$ cat src/rtl/uart_pkg.sv
// Shared definitions for the document UART streamer.
//   - FSM state encodings for the streamer
//   - BAUD_DIV computation
//   - ASCII constants (CR, LF, SPACE) and the 8N1 frame length
package uart_pkg;

  localparam int unsigned FRAME_BITS = 10;  // start + 8 data + stop

  localparam logic [7:0] CR    = 8'h0D;
  localparam logic [7:0] LF    = 8'h0A;
  localparam logic [7:0] SPACE = 8'h20;

  // Streamer states
  localparam logic [2:0] ST_IDLE   = 3'd0;
  localparam logic [2:0] ST_FETCH  = 3'd1;
  localparam logic [2:0] ST_SAMPLE = 3'd2;
  localparam logic [2:0] ST_TERM   = 3'd3;
  localparam logic [2:0] ST_SEND   = 3'd4;
  localparam logic [2:0] ST_DONE   = 3'd5;

  function automatic int unsigned baud_div(input int unsigned clk_hz, input int unsigned baud);
    return clk_hz / baud;
  endfunction

endpackage

$ cat src/rtl/doc_uart_streamer_if.sv
// Document RAM read port.
//   read_en   : streamer owns the port
//   read_addr : {row, col} address
//   read_data : byte at read_addr (combinational or one-cycle registered)
// master = streamer side, slave = memory side.
interface doc_uart_streamer_if #(
  parameter int ADDR_W = 9
);
  logic              read_en;
  logic [ADDR_W-1:0] read_addr;
  logic [7:0]        read_data;

  modport master (output read_en, output read_addr, input read_data);
  modport slave  (input read_en, input read_addr, output read_data);
endinterface

$ cat src/rtl/uart_tx_frame.sv
// Single 8N1 frame transmitter.
//   clk, rst_n : clock, async active-low reset
//   start      : load data and begin a frame (accepted only when idle)
//   data       : byte to send
//   ready      : high when idle or in the final clock of the stop bit, so the
//                caller can line up the next byte without a dead cycle
//   tx         : serial line, idles high
module uart_tx_frame
  import uart_pkg::*;
#(
  parameter int unsigned BAUD_DIV = 16
) (
  input  logic       clk,
  input  logic       rst_n,
  input  logic       start,
  input  logic [7:0] data,
  output logic       ready,
  output logic       tx
);

  localparam int CNT_W = (BAUD_DIV > 1) ? $clog2(BAUD_DIV) : 1;
  localparam int BIT_W = $clog2(FRAME_BITS);
  localparam logic [CNT_W-1:0] BAUD_RELOAD = CNT_W'(BAUD_DIV - 1);
  localparam logic [BIT_W-1:0] LAST_BIT    = BIT_W'(FRAME_BITS - 1);

  logic [FRAME_BITS-1:0] shift_q, shift_d;
  logic [CNT_W-1:0]      baud_q, baud_d;
  logic [BIT_W-1:0]      bit_q, bit_d;
  logic                  active_q, active_d;
  logic                  last_cycle;

  assign last_cycle = active_q && (baud_q == '0) && (bit_q == LAST_BIT);

  always_comb begin
    shift_d  = shift_q;
    baud_d   = baud_q;
    bit_d    = bit_q;
    active_d = active_q;
    if (!active_q) begin
      if (start) begin
        shift_d  = {1'b1, data, 1'b0};
        baud_d   = BAUD_RELOAD;
        bit_d    = '0;
        active_d = 1'b1;
      end
    end else if (baud_q == '0) begin
      baud_d = BAUD_RELOAD;
      if (bit_q == LAST_BIT) begin
        active_d = 1'b0;
      end else begin
        bit_d   = bit_q + 1'b1;
        shift_d = {1'b1, shift_q[FRAME_BITS-1:1]};
      end
    end else begin
      baud_d = baud_q - 1'b1;
    end
  end

  always_ff @(posedge clk or negedge rst_n) begin
    if (!rst_n) begin
      shift_q  <= '1;
      baud_q   <= '0;
      bit_q    <= '0;
      active_q <= 1'b0;
    end else begin
      shift_q  <= shift_d;
      baud_q   <= baud_d;
      bit_q    <= bit_d;
      active_q <= active_d;
    end
  end

  assign tx    = active_q ? shift_q[0] : 1'b1;
  assign ready = !active_q || last_cycle;

endmodule

$ cat src/rtl/doc_uart_streamer.sv
// Walks a ROWS x COLS document row by row and sends each byte as UART 8N1,
// with a line terminator after every row and 8'h00 cells sent as BLANK_CHAR.
//   clk, rst_n : clock, async active-low reset
//   send       : one-cycle start request (ignored unless idle)
//   rd         : document read port (master side)
//   busy       : transfer in progress
//   done       : one-cycle pulse after the final stop bit
//   tx         : UART line, idles high
// Build option: define CRLF_EN to terminate each row with CR then EOL_CHAR.
//
// state     | meaning
// IDLE      | waiting for send
// FETCH     | read_addr driven for {row, col}
// SAMPLE    | read_data captured, blank-mapped, frame started
// TERM      | terminator byte started (no memory read)
// SEND      | frame on the line; on its last clock pick next step,
//           | including the row advance, so no gap cycle is spent on it
// DONE      | done pulse, busy low
module doc_uart_streamer
  import uart_pkg::*;
#(
  parameter int unsigned CLK_HZ     = 100_000_000,
  parameter int unsigned BAUD       = 9600,
  parameter int unsigned COLS       = 32,
  parameter int unsigned ROWS       = 16,
  parameter int unsigned ADDR_W     = 9,
  parameter logic [7:0]  EOL_CHAR   = LF,
  parameter logic [7:0]  BLANK_CHAR = SPACE
) (
  input  logic                clk,
  input  logic                rst_n,
  input  logic                send,
  doc_uart_streamer_if.master rd,
  output logic                busy,
  output logic                done,
  output logic                tx
);

  localparam int unsigned BAUD_DIV = baud_div(CLK_HZ, BAUD);
  localparam int ROW_W = $clog2(ROWS);
  localparam int COL_W = $clog2(COLS);
  localparam logic [ROW_W-1:0] LAST_ROW = ROW_W'(ROWS - 1);
  localparam logic [COL_W-1:0] LAST_COL = COL_W'(COLS - 1);

`ifdef CRLF_EN
  localparam bit CRLF = 1'b1;
`else
  localparam bit CRLF = 1'b0;
`endif

  logic [2:0]       state_q, state_d;
  logic [ROW_W-1:0] row_q, row_d;
  logic [COL_W-1:0] col_q, col_d;
  logic             term_q, term_d;  // frame on the line is a row terminator
  logic             lf_q, lf_d;      // CRLF: CR already sent, LF is next

  logic             frame_start;
  logic [7:0]       frame_data;
  logic             frame_ready;
  logic [7:0]       term_byte;
  logic [ADDR_W-1:0] addr;

`ifdef CRLF_EN
  assign term_byte = lf_q ? EOL_CHAR : CR;
`else
  assign term_byte = EOL_CHAR;
`endif

  always_comb begin
    state_d     = state_q;
    row_d       = row_q;
    col_d       = col_q;
    term_d      = term_q;
    lf_d        = lf_q;
    frame_start = 1'b0;
    frame_data  = 8'h00;
    case (state_q)
      ST_IDLE: begin
        if (send) begin
          state_d = ST_FETCH;
          row_d   = '0;
          col_d   = '0;
          term_d  = 1'b0;
          lf_d    = 1'b0;
        end
      end
      ST_FETCH: state_d = ST_SAMPLE;
      ST_SAMPLE: begin
        frame_start = 1'b1;
        frame_data  = (rd.read_data == 8'h00) ? BLANK_CHAR : rd.read_data;
        term_d      = 1'b0;
        state_d     = ST_SEND;
      end
      ST_TERM: begin
        frame_start = 1'b1;
        frame_data  = term_byte;
        term_d      = 1'b1;
        state_d     = ST_SEND;
      end
      ST_SEND: begin
        if (frame_ready) begin
          if (term_q) begin
            if (CRLF && !lf_q) begin
              lf_d    = 1'b1;
              state_d = ST_TERM;
            end else if (row_q == LAST_ROW) begin
              row_d   = '0;
              col_d   = '0;
              state_d = ST_DONE;
            end else begin
              row_d   = row_q + 1'b1;
              col_d   = '0;
              state_d = ST_FETCH;
            end
          end else if (col_q == LAST_COL) begin
            lf_d    = 1'b0;
            state_d = ST_TERM;
          end else begin
            col_d   = col_q + 1'b1;
            state_d = ST_FETCH;
          end
        end
      end
      ST_DONE: state_d = ST_IDLE;
      default: state_d = ST_IDLE;
    endcase
  end

  always_ff @(posedge clk or negedge rst_n) begin
    if (!rst_n) begin
      state_q <= ST_IDLE;
      row_q   <= '0;
      col_q   <= '0;
      term_q  <= 1'b0;
      lf_q    <= 1'b0;
    end else begin
      state_q <= state_d;
      row_q   <= row_d;
      col_q   <= col_d;
      term_q  <= term_d;
      lf_q    <= lf_d;
    end
  end

  uart_tx_frame #(.BAUD_DIV(BAUD_DIV)) u_frame (
    .clk   (clk),
    .rst_n (rst_n),
    .start (frame_start),
    .data  (frame_data),
    .ready (frame_ready),
    .tx    (tx)
  );

  assign addr         = {row_q, col_q};
  assign busy         = (state_q != ST_IDLE) && (state_q != ST_DONE);
  assign done         = (state_q == ST_DONE);
  assign rd.read_en   = busy;
  assign rd.read_addr = addr;

endmodule

$ cat src/flat_wrapper.sv
// flat-port wrapper written by rule: the top's interface ports become plain ports
module doc_uart_streamer_flat import uart_pkg::*;
#(
  parameter int unsigned CLK_HZ     = 100_000_000,
  parameter int unsigned BAUD       = 9600,
  parameter int unsigned COLS       = 32,
  parameter int unsigned ROWS       = 16,
  parameter int unsigned ADDR_W     = 9,
  parameter logic [7:0]  EOL_CHAR   = LF,
  parameter logic [7:0]  BLANK_CHAR = SPACE
)
  (clk, rst_n, send, busy, done, tx, rd_read_en, rd_read_addr, rd_read_data);
  doc_uart_streamer_if #(.ADDR_W(ADDR_W)) rd_i ();
  input  logic clk;
  input  logic rst_n;
  input  logic send;
  output logic busy;
  output logic done;
  output logic tx;
  output wire logic [$bits(rd_i.read_en)-1:0] rd_read_en;
  output wire logic [$bits(rd_i.read_addr)-1:0] rd_read_addr;
  input wire logic [$bits(rd_i.read_data)-1:0] rd_read_data;
  assign rd_read_en = rd_i.read_en;
  assign rd_read_addr = rd_i.read_addr;
  assign rd_i.read_data = rd_read_data;
  doc_uart_streamer #(.CLK_HZ(CLK_HZ), .BAUD(BAUD), .COLS(COLS), .ROWS(ROWS), .ADDR_W(ADDR_W), .EOL_CHAR(EOL_CHAR), .BLANK_CHAR(BLANK_CHAR)) u_core (.clk(clk), .rst_n(rst_n), .send(send), .rd(rd_i), .busy(busy), .done(done), .tx(tx));
endmodule
$ cat config.mk
export PLATFORM = asap7
export DESIGN_NAME = doc_uart_streamer_flat
export DESIGN_NICKNAME = d
export VERILOG_FILES = /design/src/rtl/uart_pkg.sv /design/src/rtl/doc_uart_streamer_if.sv /design/src/rtl/uart_tx_frame.sv /design/src/rtl/doc_uart_streamer.sv /design/src/flat_wrapper.sv
export SDC_FILE = /design/constraint.sdc
export NUM_CORES = 1
export LEC_CHECK = 0
export BUFFER_PORTS_ARGS = -buffer_cell BUFx2_ASAP7_75t_R
export CAP_MARGIN = 20
export CELL_PAD_IN_SITES_DETAIL_PLACEMENT = 1
export CELL_PAD_IN_SITES_GLOBAL_PLACEMENT = 1
export CORE_MARGIN = 1
export CORE_UTILIZATION = 44
export CORNER = TC
export CTS_CLUSTER_DIAMETER = 15
export DETAILED_ROUTE_END_ITERATION = 8
export PLACE_DENSITY_LB_ADDON = 0.1
export SLEW_MARGIN = 20
export SYNTH_ARGS = -nofsm -noshare
export SYNTH_HDL_FRONTEND = slang
export SYNTH_SLANG_ARGS = --single-unit
$ cat constraint.sdc
# times in ps, capacitances in fF
create_clock -name clk -period 326 [get_ports clk]
set_clock_uncertainty 20 [all_clocks]
set_input_delay 65.2 -clock clk [delete_from_list [all_inputs] [get_ports clk]]
set_output_delay 65.2 -clock clk [all_outputs]
set_load 0.5 [all_outputs]
==> results of run 1 <==
-- cells by family after synthesis --
kind of cell | count (synthesis) | synth area share (%)
AO/OA/AOI/OAI | 79 | 24.8
XOR/XNOR | 3 | 1.33
buffers and inverters | 42 | 7.61
flip-flops | 41 | 43.1
other | 1 | 0.121
AND/OR/NAND/NOR | 86 | 23.0
-- layer usage --
layer  vias to the layer above  global-route usage (%)  share of wire, %
M6                           0                       0                 0
M2                        1559                    17.9                39
M3                         111                    16.9                54
M1                        1031                       -                 -
M7                           -                       0                 0
M4                          19                    1.74               5.1
M5                           0                    1.23               1.6
-- per-stage QoR --
step	total power, mW	instance area (µm²)	std cells
floorplan	0.428	37.8	292
global placement	0.483	42.2	393
detailed placement	0.487	42.2	393
CTS	0.565	43.0	402
global route	0.596	43.3	406
finish	0.573	43.3	406
-- worst max-delay path, stage by stage, from the launching register on --
cell,delay [ps]
DFFASRHQNx1,72
AND5x2,35
AND4x1,35
BUFx3,33
OA211x2,45
OA211x2,45
AOI21x1,13
-- power by group --
group          total, mW  leakage, nW  switching [mW]  internal [mW]
registers          0.231         6.91          0.0397          0.191
clock network     0.0798        0.725          0.0496         0.0302
logic              0.263         26.8           0.130          0.133
-- final cells by class --
type / instances / area (µm²)
Multi-Input combinational cell: 168 / 17.7
Sequential cell: 41 / 15.5
Timing Repair Buffer: 54 / 4.45
Tie cell: 41 / 1.79
Fill cell: 580 / 37.0
Inverter: 28 / 1.24
Tap cell: 66 / 1.92
Clock buffer: 7 / 0.612
Clock inverter: 1 / 0.0729
-- layout by cell type (no fill, tap or decap), types with 2 or more instances in the layout --
cell / n
XNOR2x2: 2
AO21x2: 2
AO221x2: 2
OR4x1: 5
BUFx2: 29
AND5x1: 3
INVx1: 27
OR3x1: 17
AND3x1: 11
AND2x2: 7
AOI22x1: 3
BUFx3: 30
AOI21x1: 19
NAND2x1: 16
AO32x1: 2
OAI22x1: 2
OR5x1: 2
DFFASRHQNx1: 41
AO21x1: 16
OAI21x1: 5
NOR2x1: 9
TIEHIx1: 41
OA21x2: 12
OA211x2: 13
AND4x1: 9
OR2x2: 2
-- flip-flops by register name, indices dropped and copies added (netlist names) --
register and count:
u_core.term_q 1, u_core.row_q 4, u_core.u_frame.baud_q 14, u_core.u_frame.active_q 1, u_core.col_q 5, u_core.u_frame.bit_q 4, u_core.u_frame.shift_q 9, u_core.state_q 3
-- path summary, 6_finish.rpt --
| kind | depth (start not counted) | start | slack, ps | to |
|---|---|---|---|---|
| setup / recovery | 6 | u_core.u_frame.baud_q[2] | 9 | u_core.u_frame.shift_q[3] |
| hold reg to reg | 1 | u_core.u_frame.shift_q[3] | 34 | u_core.u_frame.shift_q[3] |
| setup reg to reg | 6 | u_core.u_frame.baud_q[2] | 9 | u_core.u_frame.shift_q[3] |
| hold / removal | 1 | rst_n | 5 | u_core.u_frame.baud_q[9] |
| min in group clk | 3 | rd_read_data[7] | 10 | u_core.u_frame.shift_q[8] |
| max in group asynchronous | 2 | rst_n | 198 | u_core.state_q[0] |
-- repair_timing --
item,CTS,global route
hold buffers,0,0
setup buffers,1,4
setup endpoints to repair,2,10
==> results.md, run 1 <==
* Async set-reset flop share out of synthesis at 100%
* Static leakage at 34.4 nW
* Antenna diodes at 0
* Synth top cells by count: DFFASRHQNx1 (41), INVx1 (27), AOI21x1 (19)
* P per Cell Area at 13200 nW/µm²
* Post-synthesis sequential area ratio at 43.1%
* All-layer global routing usage at 7.79%
* Hpwl dp at 572 µm
* Die Y at 11.1 µm
* Core area at 80.4 µm²
* Final setup vio count at 0
* Placer's final routability congestion estimate at 0.512
* YS warnings at 1
* Vias at 2720
* Fin crit share at 97.3%
* Via density at 6.70
* Ranking of synthesized cells by area: DFFASRHQNx1 (43%), AOI21x1 (6.1%), OA211x2 (4.2%)
* Peak VDD IR at 3.17 mV
* Status: completed
* Share of layout cells above drive strength 1 at 32.4%
* Pre-antenna DRT Iters at 4
* Die area at 122 µm²
* Worst Tran Pin Value at 148 ps
* CTS sink cnt at 41
* Synth-to-layout area growth at 20.3%
* GRT overflow at 0
* DRT antenna net count at 0
* CTS clk-pin slew, worst paths at 39 ps
* Most area-hungry cell type in the Yosys netlist: DFFASRHQNx1
* TritonCTS clock tree: built
* Num rows at 33
* Layout Utilization at 53.9%
* Synth cell types at 37
* Hold Crit Class: input pin to async pin
* Setup TNS Final at 0 ps
* DRT M2 WL at 294 µm
* Root Driver: BUFx2
* Cells after Synth at 252
* Primary FF master, synth: DFFASRHQNx1
* Input/output buffers at 23
* Post-Route WL at 751 µm
* Worst-Skew Late Latency at 55 ps
* Drt wl/cell at 1.85 µm
* First-pass GRT wire length at 1260 µm
* Vias in the first global route at 2586
* Boundary pin count at 24
* Worst EP required at 343 ps
* Hold Vio Cnt, Final at 0
* Critical Path Sink Type: flip-flop
* M4 wire length at 38 µm
* Max Clock Freq at 3.15 GHz
* Largest net degree at the start of global routing at 29
* Initial DRC Count at 66
* Startpoint Class: flip-flop
* M3 Routed Length at 405 µm
* Post-synth top area share at 43.1%
* H-tree depth at 2
* Min cycle time layout at 317 ps
* Rel. slew slack at 53.8%
* Mean post-synth cell area at 0.143 µm²
* TritonCTS Buffers at 5
* Final setup margin at 8.89 ps
* Most common cell in the synthesized netlist: DFFASRHQNx1
* Crit path kind: flip-flop to flip-flop
* Synth Register Bits at 41
* Synth Cell Area at 36.0 µm²
* Clock buffer depth at 2
* Slew Limit Fails at 0
* Die X at 11.1 µm
* Number of gates resized after cts at 0
* Crit Path Max Fanout at 10
* Initial core utilization at 44.9%
* Crit path DAT at 335 ps
* Post-Place Setup Slack at 6.89 ps
* Hold_ws at 5.27 ps
* # DRC at 0
* # nets final at 350
* Max cap viols at 0
No activity file was read; power rests on OpenSTA's default activity.
==> inputs of run 2 (changes only) <==
CELL_PAD_IN_SITES_GLOBAL_PLACEMENT = 2   (was 1)
CORE_UTILIZATION = 37   (was 44)
==> run 2 against run 1 <==
  * Sequential cell count did not move
  * Global-route usage fell by 0.76 points
  * Critical path depth fell by 2
  * Hold slack got worse by 1.7 ps
  * Sequential share of layout area fell by 0.14 points
==> results.md, run 2 (synthesis results as in run 1) <==
* Die Y at 11.9 µm
* Most frequent cells in the layout: DFFASRHQNx1 (41), TIEHIx1 (41), BUFx2 (29)
* Boundary pin count at 24
* # nets final at 348
* CTS sink cnt at 41
* Clock buffer depth at 2
* P per Cell Area at 13400 nW/µm²
* Max reg flops at 14
* Root Driver: BUFx2
* Pre-antenna DRT Iters at 4
* Final Power at 583 µW
* Slew Limit Fails at 0
* Peak VDD IR at 2.92 mV
* DRT M2 WL at 318 µm
* Worst EP required at 241 ps
* Worst Tran Pin Value at 136 ps
* RSZ-0062 raised after global routing: no
* All-layer global routing usage at 7.04%
* Biggest regs: u_core.u_frame.baud_q: 14 flops, u_core.u_frame.shift_q: 9 flops, u_core.col_q: 5 flops
* Final setup vio count at 0
* Drt wl/cell at 1.89 µm
* Hold Vio Cnt, Final at 0
* Status: completed
* Crit path DAT at 220 ps
* Num rows at 36
* H-tree depth at 2
* Max Clock Freq at 3.27 GHz
* Initial DRC Count at 69
* Top sig layer: M5
* TritonCTS Buffers at 5
* M3 Routed Length at 395 µm
* Initial core utilization at 37.7%
* Logic pwr share at 44.5%
* Post-Route WL at 775 µm
* Fillers at 656
* Largest net degree at the start of global routing at 26
* Via density at 6.63
* Largest delay share family, worst path: flip-flops
* Vias at 2717
* Die area at 141 µm²
* Crit path kind: flip-flop to output port
* Hpwl dp at 582 µm
* Startpoint Class: flip-flop
* CTS clk-pin slew, worst paths at 39 ps
* Crit Path Max Fanout at 7
* Placer's final routability congestion estimate at 0.512
* # DRC at 0
* TritonCTS clock tree: built
* Pint at 364 µW
* Hold-fix buffers, CTS at 0
* Sw Pwr at 218 µW
* Largest Register: u_core.u_frame.baud_q
* Max stage delay on crit path at 66 ps
* Setup TNS Final at 0 ps
* Worst-Skew Late Latency at 54 ps
* Power share of the clock group at 16.1%
* GRT overflow at 0
* First-pass GRT wire length at 1250 µm
* Max cap viols at 0
* Worst Path Buf+Inv at 2
* Share of layout cells above drive strength 1 at 32.2%
* Rel. slew slack at 57.5%
* Min cycle time layout at 305 ps
* Synth-to-layout area growth at 20.8%
* Switching part of the total power at 37.5%
* Critical path's slowest cell: DFFASRHQNx1
* Register share of total power at 39.5%
* Antenna diodes at 0
* Hold Crit Class: input pin to async pin
* M4 wire length at 43 µm
* Core area at 95.5 µm²
* Static leakage at 34.5 nW
* Input/output buffers at 23
* Critical-path cell list: BUFx3 -> XNOR2x2 -> NAND2x1 -> BUFx2
* Vias in the first global route at 2548
* Die X at 11.9 µm
* Critical Path Sink Type: output port
* Fin crit share at 93.7%
* DRT antenna net count at 0
## run 2: cell types whose count changed in the layout (fill, tap and decap cells not counted)
cell / previous run / this run
BUFx10: 0 / 2
INVx3: 1 / 0
AND4x2: 1 / 2
AND4x1: 9 / 8
BUFx8: 1 / 0
BUFx3: 30 / 28
## run 2: power by group through the flow
| stage | registers [mW] | clock network [mW] | logic [mW] |
|---|---|---|---|
| floorplan | 0.237 | 0 | 0.191 |
| global placement | 0.240 | 0 | 0.245 |
| detailed placement | 0.240 | 0 | 0.248 |
| CTS | 0.231 | 0.0956 | 0.257 |
| global route | 0.234 | 0.0987 | 0.273 |
| finish | 0.230 | 0.0937 | 0.259 |
## run 2: repair_timing
action                                  4_1_cts  5_1_grt
setup buffers                                 2        1
resized for setup                             0        1
endpoints found under the setup margin        3        8
## run 2: final cells by class
| type | instances | area, µm² | area share [%] |
|---|---|---|---|
| flip-flops and latches | 41 | 15.5 | 35.7 |
| clock buffers | 8 | 0.846 | 1.94 |
| inverters | 28 | 1.24 | 2.85 |
| multi-input cells | 168 | 17.7 | 40.7 |
| repair buffers | 52 | 4.27 | 9.82 |
| tie cells | 41 | 1.79 | 4.12 |
| well taps | 72 | 2.10 | 4.82 |
## run 2: per-layer routing
layer	track usage, %	up-vias
M2	16.6	1560
M7	0	-
M6	0	0
M5	1.36	0
M1	-	1027
M3	14.5	110
M4	1.77	20
## run 2: per-stage QoR
step	utilization (%)	std cells	cell area [µm²]	hold WS, ps	worst slack (ps)
5_1_grt	45.6	410	43.5	2.75	11.3
2_1_floorplan	-	292	37.8	18.5	8.58
3_5_place_dp	44.4	399	42.4	37.0	6.83
4_1_cts	45.5	409	43.4	3.81	5.76
3_3_place_gp	44.4	399	42.4	35.7	11.5
6_report	45.6	410	43.5	3.57	20.6
## run 2: path summary, 6_finish.rpt
check / from / end / slack, ps / cells after the start
worst max-delay path: u_core.state_q[2] / busy / 21 / 4
worst min-delay path: rst_n / u_core.col_q[0] / 4 / 1
worst max register to register: u_core.u_frame.baud_q[12] / u_core.row_q[2] / 21 / 5
worst min register to register: u_core.u_frame.shift_q[2] / u_core.u_frame.shift_q[2] / 34 / 1
max in group asynchronous: rst_n / u_core.state_q[1] / 200 / 2
min in group clk: rd_read_data[7] / u_core.u_frame.shift_q[8] / 13 / 3
## run 2: worst register-to-register path: stages, from the launching register on
cell and delay [ps]:
DFFASRHQNx1 66, AND5x1 48, AND4x2 53, AOI21x1 30, OR3x1 47, AO221x2 40
==> inputs of run 3 (changes only) <==
PLACE_DENSITY_LB_ADDON = 0.05   (was 0.1)
==> run 3 against run 2 <==
  * Sequential share of layout area down 0.095 points
  * Clock power down 15%
  * Register-to-register slack worse by 6 ps
  * Utilization up 0.12 points
  * Sequential cell count unchanged
  * Largest cell class unchanged
  * Highest routed layer unchanged
  * Sequential power about the same
==> results.md, run 3 (synthesis results as in run 1) <==
* Status: completed
* Antenna diodes at 0
* RSZ-0062 raised after global routing: no
* Slew Limit Fails at 0
* Crit Path Max Fanout at 8
* Largest Register: u_core.u_frame.baud_q
* Max reg flops at 14
* Setup crit end: busy
* R2R depth at 5
* Boundary pin count at 24
* Die area at 141 µm²
* Startpoint Class: flip-flop
* Hold Crit Class: input pin to async pin
* Cell total after placement at 399
* TritonCTS clock tree: built
* Critical Path Sink Type: output port
* Die X at 11.9 µm
* All-layer global routing usage at 7.20%
* First-pass GRT wire length at 1280 µm
* Finished Layout Cells at 412
* Root Driver: BUFx2
* Static leakage at 34.7 nW
* Synth-to-layout area growth at 21.1%
* Initial core utilization at 37.7%
* Worst R2R Setup Slack at 15 ps
* Core area at 95.5 µm²
* Reg-to-reg critical path endpoint: u_core.u_frame.shift_q[5]
* Peak VDD IR at 2.85 mV
* P per Cell Area at 13100 nW/µm²
* Post-Place Setup Slack at 7.56 ps
* Area after DPL at 42.5 µm²
* Min cycle time layout at 313 ps
* Final setup vio count at 0
* # DRC at 0
* Via density at 6.53
* Pre-antenna DRT Iters at 3
* Crit path DAT at 227 ps
* Hpwl dp at 585 µm
* Design area at 43.6 µm²
* Post-Route WL at 772 µm
* Placer's final routability congestion estimate at 0.523
* Largest net degree at the start of global routing at 30
* Max Clock Freq at 3.20 GHz
* Crit path kind: flip-flop to output port
* CTS clk-pin slew, worst paths at 39 ps
* CTS sink cnt at 41
* GRT overflow at 0
* Clock buffer depth at 2
* Fin crit share at 95.9%
* Max cap viols at 0
* Setup TNS Final at 0 ps
* Die Y at 11.9 µm
* Vias at 2689
* Worst-Skew Late Latency at 55 ps
* Hold Vio Cnt, Final at 0
* Most frequent cells in the layout: DFFASRHQNx1 (41), TIEHIx1 (41), BUFx2 (30)
* Initial DRC Count at 61
* Biggest regs: u_core.u_frame.baud_q: 14 flops, u_core.u_frame.shift_q: 9 flops, u_core.col_q: 5 flops
* Worst EP required at 241 ps
* Input/output buffers at 23
* Drt wl/cell at 1.87 µm
* DRT antenna net count at 0
* TritonCTS Buffers at 5
* Worst Tran Pin Value at 83.9 ps
* Num rows at 36
* Vias in the first global route at 2676
* Share of layout cells above drive strength 1 at 32.6%
* RR Startpoint: u_core.u_frame.bit_q[0]
* Crit. Startpoint: u_core.state_q[2]
* H-tree depth at 2
* Rel. slew slack at 73.8%
* Final setup margin at 13.3 ps
* # nets final at 350
run 3: cell types whose count changed in the layout (fill, tap and decap cells not counted):
cell | before | now
BUFx10 | 2 | 0
BUFx6f | 1 | 3
BUFx2 | 29 | 30
BUFx3 | 28 | 27
BUFx8 | 0 | 1
INVx3 | 0 | 1
run 3: metrics by stage:
step | hold WS (ps) | utilization [%] | power [mW]
finish | 8.33 | 45.7 | 0.571
floorplan | 18.5 | - | 0.428
global route | 6.41 | 45.7 | 0.598
CTS | 7.44 | 45.3 | 0.568
detailed placement | 35.9 | 44.4 | 0.488
global placement | 35.6 | 44.4 | 0.486
run 3: metal layers:
layer / routed length, µm / global-route usage [%] / vias up / part of all wire (%)
M6: 0 / 0 / 0 / 0
M3: 381 / 14.5 / 85 / 49
M2: 327 / 17.0 / 1552 / 42
M5: 22 / 1.72 / 0 / 2.8
M1: - / - / 1031 / -
M7: 0 / 0 / - / 0
M4: 41 / 1.86 / 21 / 5.3
run 3: layout make-up:
type                       count  area (µm²)
fill                         651        51.9
multi-input combinational    168        17.7
sequential                    41        15.5
timing repair buffer          54        4.55
tap                           72        2.10
tie                           41        1.79
inverter                      28        1.24
clock buffer                   7       0.612
clock inverter                 1      0.0729
run 3: how the worst min path moves through the flow:
stage	start	end	depth (start not counted)
finish	rst_n	u_core.u_frame.bit_q[0]	2
global route	rst_n	u_core.u_frame.bit_q[2]	2
CTS	rst_n	u_core.u_frame.bit_q[2]	2
detailed placement	u_core.u_frame.shift_q[8]	u_core.u_frame.shift_q[8]	1
global placement	u_core.u_frame.shift_q[8]	u_core.u_frame.shift_q[8]	1
floorplan	rst_n	u_core.u_frame.shift_q[0]	0
run 3: where the power goes:
group	internal (mW)	switching (mW)	total, mW	leakage (nW)
clock	0.0302	0.0495	0.0797	0.725
combinational	0.133	0.129	0.261	27.1
sequential	0.191	0.0394	0.231	6.91
total	0.354	0.218	0.571	34.7
run 3: timing repair:
| item | CTS | global route |
|---|---|---|
| endpoints found under the hold margin | 3 | 0 |
| endpoints found under the setup margin | 2 | 10 |
| setup buffers | 1 | 3 |
| hold buffers | 1 | 0 |
| resized for setup | 0 | 1 |
run 3: critical path, cell delays in order (launching register included):
cell and delay (ps):
DFFASRHQNx1 68, BUFx3 30, XNOR2x2 38, NAND2x1 13, BUFx2 23
